### config.mk
export PLATFORM = asap7
export DESIGN_NAME = elevator_fsm
export DESIGN_NICKNAME = d
export VERILOG_FILES = /design/src/rtl/elevator_pkg.sv /design/src/rtl/elevator_tick_cnt.sv /design/src/rtl/elevator_fsm.sv
export SDC_FILE = /design/constraint.sdc
export NUM_CORES = 1
export LEC_CHECK = 0
export ABC_AREA = 0
export ABC_CLOCK_PERIOD_IN_PS = 520
export BUFFER_PORTS_ARGS = -buffer_cell BUFx2_ASAP7_75t_R
export CAP_MARGIN = 40
export CORE_MARGIN = 1
export CORE_UTILIZATION = 45
export CORNER = TC
export CTS_CLUSTER_SIZE = 30
export DETAILED_ROUTE_END_ITERATION = 7
export PLACE_DENSITY_LB_ADDON = 0.05
export SETUP_SLACK_MARGIN = 30.0
export SLEW_MARGIN = 20
export SYNTH_ARGS = -nofsm -noshare
export SYNTH_HDL_FRONTEND = slang
export SYNTH_SLANG_ARGS = --single-unit
export TNS_END_PERCENT = 1
### constraint.sdc
# times in ps, capacitances in fF
create_clock -name i_clk -period 520 [get_ports i_clk]
set_input_delay 156 -clock i_clk [delete_from_list [all_inputs] [get_ports i_clk]]
set_output_delay 156 -clock i_clk [all_outputs]
set_load 2 [all_outputs]
### src/rtl/elevator_pkg.sv
// Shared types and defaults for the elevator sequencing stage.
package elevator_pkg;

  localparam int unsigned FLOOR_W           = 4;
  localparam int unsigned N_FLOORS_DEF      = 16;
  localparam int unsigned FLOOR_TICKS_DEF   = 8;
  localparam int unsigned DOOR_TICKS_DEF    = 4;

  typedef enum logic [2:0] {
    ST_IDLE,
    ST_EVAL,
    ST_MOVE_UP,
    ST_MOVE_DOWN,
    ST_DOOR
  } state_t;

  // Counter width covering the larger of the travel and door periods.
  function automatic int unsigned cnt_width(input int unsigned a, input int unsigned b);
    int unsigned m;
    m = (a > b) ? a : b;
    return (m < 2) ? 1 : $clog2(m);
  endfunction

endpackage

### src/rtl/elevator_tick_cnt.sv
// Loadable down-counter with zero flag, shared by travel and door timing.
module elevator_tick_cnt #(
  parameter int unsigned W = 3
) (
  input  logic         clk,
  input  logic         rst_n,
  input  logic         load,
  input  logic [W-1:0] load_val,
  input  logic         en,
  output logic         zero
);

  logic [W-1:0] count;

  always_ff @(posedge clk) begin
    if (!rst_n) begin
      count <= '0;
    end else if (load) begin
      count <= load_val;
    end else if (en && (count != '0)) begin
      count <= count - 1'b1;
    end
  end

  assign zero = (count == '0);

endmodule

### src/rtl/elevator_fsm.sv
// Elevator sequencer: latches a floor request, steps position one floor at a
// time under motor drive, then holds the door open before accepting again.
module elevator_fsm
  import elevator_pkg::*;
#(
  parameter int unsigned N_FLOORS    = N_FLOORS_DEF,
  parameter int unsigned FLOOR_TICKS = FLOOR_TICKS_DEF,
  parameter int unsigned DOOR_TICKS  = DOOR_TICKS_DEF
) (
  input  logic               i_clk,
  input  logic               i_rst_n,
  input  logic               i_fsm_req_valid,
  input  logic [FLOOR_W-1:0] i_fsm_req_floor,
  output logic               o_fsm_req_ready,
  output logic [FLOOR_W-1:0] o_fsm_floor_no,
  output logic [FLOOR_W-1:0] o_fsm_current_floor,
  input  logic               i_fsm_move_up,
  input  logic               i_fsm_move_down,
  input  logic               i_fsm_equal,
  output logic               o_fsm_motor_up,
  output logic               o_fsm_motor_down,
  output logic               o_fsm_door_open,
  output logic               o_fsm_busy
);

  localparam int unsigned        CNT_W       = cnt_width(FLOOR_TICKS, DOOR_TICKS);
  localparam logic [CNT_W-1:0]   FLOOR_LOAD  = CNT_W'(FLOOR_TICKS - 1);
  localparam logic [CNT_W-1:0]   DOOR_LOAD   = CNT_W'(DOOR_TICKS - 1);
  localparam logic [FLOOR_W-1:0] TOP_FLOOR   = FLOOR_W'(N_FLOORS - 1);
  localparam logic [FLOOR_W:0]   FLOOR_LIMIT = (FLOOR_W + 1)'(N_FLOORS);

  state_t           state;
  logic             cnt_load;
  logic             cnt_en;
  logic             cnt_zero;
  logic [CNT_W-1:0] cnt_load_val;

  // The counter is armed in EVAL, the cycle before the motor or door starts.
  assign cnt_load     = (state == ST_EVAL);
  assign cnt_load_val = i_fsm_equal ? DOOR_LOAD : FLOOR_LOAD;
  assign cnt_en       = (state == ST_MOVE_UP) || (state == ST_MOVE_DOWN) || (state == ST_DOOR);

  elevator_tick_cnt #(
    .W (CNT_W)
  ) u_tick_cnt (
    .clk      (i_clk),
    .rst_n    (i_rst_n),
    .load     (cnt_load),
    .load_val (cnt_load_val),
    .en       (cnt_en),
    .zero     (cnt_zero)
  );

  always_ff @(posedge i_clk) begin
    if (!i_rst_n) begin
      state               <= ST_IDLE;
      o_fsm_current_floor <= '0;
      o_fsm_floor_no      <= '0;
      o_fsm_req_ready     <= 1'b1;
      o_fsm_busy          <= 1'b0;
      o_fsm_motor_up      <= 1'b0;
      o_fsm_motor_down    <= 1'b0;
      o_fsm_door_open     <= 1'b0;
    end else begin
      case (state)
        ST_IDLE: begin
          if (i_fsm_req_valid && ({1'b0, i_fsm_req_floor} < FLOOR_LIMIT)) begin
            o_fsm_floor_no  <= i_fsm_req_floor;
            state           <= ST_EVAL;
            o_fsm_req_ready <= 1'b0;
            o_fsm_busy      <= 1'b1;
          end
        end
        ST_EVAL: begin
          if (i_fsm_equal) begin
            state           <= ST_DOOR;
            o_fsm_door_open <= 1'b1;
          end else if (i_fsm_move_up) begin
            state          <= ST_MOVE_UP;
            o_fsm_motor_up <= 1'b1;
          end else if (i_fsm_move_down) begin
            state            <= ST_MOVE_DOWN;
            o_fsm_motor_down <= 1'b1;
          end else begin
            state           <= ST_IDLE;
            o_fsm_req_ready <= 1'b1;
            o_fsm_busy      <= 1'b0;
          end
        end
        ST_MOVE_UP: begin
          if (cnt_zero) begin
            if (o_fsm_current_floor != TOP_FLOOR) begin
              o_fsm_current_floor <= o_fsm_current_floor + 1'b1;
            end
            state          <= ST_EVAL;
            o_fsm_motor_up <= 1'b0;
          end
        end
        ST_MOVE_DOWN: begin
          if (cnt_zero) begin
            if (o_fsm_current_floor != '0) begin
              o_fsm_current_floor <= o_fsm_current_floor - 1'b1;
            end
            state            <= ST_EVAL;
            o_fsm_motor_down <= 1'b0;
          end
        end
        ST_DOOR: begin
          if (cnt_zero) begin
            state           <= ST_IDLE;
            o_fsm_door_open <= 1'b0;
            o_fsm_req_ready <= 1'b1;
            o_fsm_busy      <= 1'b0;
          end
        end
        default: begin
          state            <= ST_IDLE;
          o_fsm_req_ready  <= 1'b1;
          o_fsm_busy       <= 1'b0;
          o_fsm_motor_up   <= 1'b0;
          o_fsm_motor_down <= 1'b0;
          o_fsm_door_open  <= 1'b0;
        end
      endcase
    end
  end

endmodule

==> reports/qor.txt <==
status - complete, no violations
top post-synthesis cells by count - INVx1 (20), DFFHQNx1 (19), AND3x1 (10), OA211x2 (8)
Peak VDD IR - 4.09 mV
DR iter-0 viols - 37
Max Slew Vio Count - 0
clock network power share - 29.7%
#FFs+latches synth - 19
CP arrival - 181 ps
Syn-to-layout area delta - 15.3%
First-pass DRT Iterations - 3
area leader, netlist - DFFHQNx1
Sw Share - 29.5%
Hold/Removal Path Class - flip-flop to flip-flop
# IOs - 23
worst r2r src - state[2]
H-tree depth - 1
largest family of logic cells by synthesized area - simple AND/OR/NAND/NOR gates
pre-CTS WS - 197 ps
Setup WS post-layout - 183 ps
ratio of cells with drive above 1 in the final layout - 39.2%
headroom to the max-slew limit - 62.2%
final setup violation count - 0
Simple-Gate Fraction of Synth Area - 26.2%
PostCTS Resize Cnt - 0
Seq pwr share - 42.4%
Fin Setup TNS - 0 ps
Max FO, Critical Path - 6
initial core utilization - 47.9%
hold_buf cts - 0
clk sinks - 19
cell area after synthesis - 16.0 µm²
number of global-route vias before repair - 1139
xor/xnor share of the synthesized area - 3.10%
Post-Synthesis Cells - 131
max-cap violation count - 0
Synth area leaders - DFFHQNx1 (35%), OA211x2 (5.8%), AND3x1 (5.5%)
Switching Power - 0.0000395 W
Num CTS Buffers - 3
Yosys top cell area share - 34.6%
sequential share of the synthesized area - 34.6%
count leader, synth - INVx1
endpoints failing hold - 0
syn nets - 141
CTS tree - done
critical path startpoint category - flip-flop
Internal - 0.0000944 W
Clock Root Buffer - BUFx2
leakage - 16.3 nW
row count - 21
Period minus WS final - 337 ps
Design Power - 0.000134 W
fraction of registers with async set/reset - 0%
Post-DP HPWL - 221 µm
final setup skew - 3.75 ps
GRT Total Usage - 6.18%
Nets - 159
first-pass GRT wire length - 489 µm
Final period util - 64.8%
wire per inst - 1.52 µm
maximum clock rate - 2.97 GHz
die area - 63.4 µm²
Crit Path Category - flip-flop to output port
GR Overflow Total - 0
Worst Tran Pin Value - 121 ps
clk slew on worst S/H paths - 37 ps
CORE AREA - 33.4 µm²
ys flop type - DFFHQNx1
Vias/cell - 6.16
drt drc - 0
ANT nets after route - 0
ant diodes - 0
Gate power share - 28.0%
Worst EP required - 364 ps
GP Congestion - 0.486
Die X-Extent - 7.96 µm
Adder-Cell Fraction of Synth Area - 0%
syn avg cell area - 0.122 µm²
Worst Setup SP - o_fsm_current_floor[0]
distinct cell type count after synthesis - 29
worst hold start - o_fsm_req_ready
Die Ht - 7.96 µm
PD cells - 7260 nW/µm²
worst skew pair latency - 47 ps
post-synthesis compound-gate area fraction - 23.1%
largest net degree at the start of global routing - 22
Vias - 1171
drt total wl - 289 µm
RSZ-0062 raised after global routing - false
Syn. warnings - 1
setup bufs post-CTS - 0
crit path capture type - output port
CTS Buffer Depth - 2
Port-buffer cells - 22
state kept, by name, summed over array words and instances, names as in the netlist:
register and count:
o_fsm_motor_up 1, state 3, o_fsm_door_open 1, u_tick_cnt.count 3
o_fsm_floor_no 4, o_fsm_busy 1, o_fsm_motor_down 1, o_fsm_current_floor 4
o_fsm_req_ready 1
layer usage:
metal	GRT usage (%)	up-vias	wire length [µm]
M1	-	483	-
M2	13.5	610	109
M3	11.9	59	140
M4	2.05	19	22
M5	2.97	0	16
M6	0	0	0
M7	0	-	0
worst paths after layout:
check / endpoint / slack, ps / depth (start not counted)
setup reg to reg: o_fsm_current_floor[1] / 238 / 4
setup / recovery: o_fsm_current_floor[0] / 183 / 2
hold reg to reg: o_fsm_req_ready / 73 / 2
hold / removal: o_fsm_req_ready / 73 / 2
critical path: stages, from the launching register on:
cell and delay [ps]:
DFFHQNx1 80, INVx1 27, BUFx2 27
metrics by stage:
stage / cells / utilization (%) / hold slack (ps) / cell area [µm²]
detailed placement: 186 / 53.3 / 74.4 / 17.8
global placement: 186 / 53.3 / 72.5 / 17.8
CTS: 190 / 55.3 / 72.8 / 18.4
finish: 190 / 55.3 / 72.6 / 18.4
floorplan: 131 / - / 70.2 / 16.0
global route: 190 / 55.3 / 75.8 / 18.4
cells in the final DEF, fill, tap and decap left out:
master    Yosys  routed
AND2x2        6       6
OR2x2         5       5
OA21x2        5       5
AO32x1        4       4
OR4x1         2       2
AND3x2        3       3
OA211x2       8       8
AOI211x1      1       1
BUFx24        0       1
AND4x1        2       2
AND5x1        2       2
OR5x1         1       1
INVx1        20      20
NAND3x1       1       1
AOI21x1       3       3
AO221x1       1       1
AO21x1        6       6
NOR3x1        1       1
AND3x1       10      10
DFFHQNx1     19      19
INVx2         3       3
NAND2x1       4       4
BUFx2         3      25
XNOR2x2       2       2
OAI21x1       5       5
NOR2x1        1       1
XNOR2x1       1       1
OR3x1         6       6
layout make-up:
class,instances,area (µm²)
Clock buffer,4,0.656
Fill cell,206,14.9
Inverter,23,1.05
Multi-Input combinational cell,80,8.37
Sequential cell,19,5.54
Tap cell,42,1.22
Timing Repair Buffer,22,1.60
power groups by stage:
stage,clock network [W],registers (W),logic [W]
2_1_floorplan,0,0.0000557,0.0000351
3_3_place_gp,0,0.0000586,0.0000373
3_5_place_dp,0,0.0000586,0.0000376
4_1_cts,0.0000401,0.0000567,0.0000378
5_1_grt,0.0000418,0.0000571,0.0000396
6_report,0.0000397,0.0000567,0.0000375
logic make-up (layout without fill, tap and decap cells):
logic type / after synthesis / after routing
AND/OR/NAND/NOR: 44 / 44
flip-flops: 19 / 19
XOR/XNOR: 3 / 3
buffers and inverters: 32 / 49
AO/OA/AOI/OAI: 33 / 33
(Power assumes the default switching activity.)
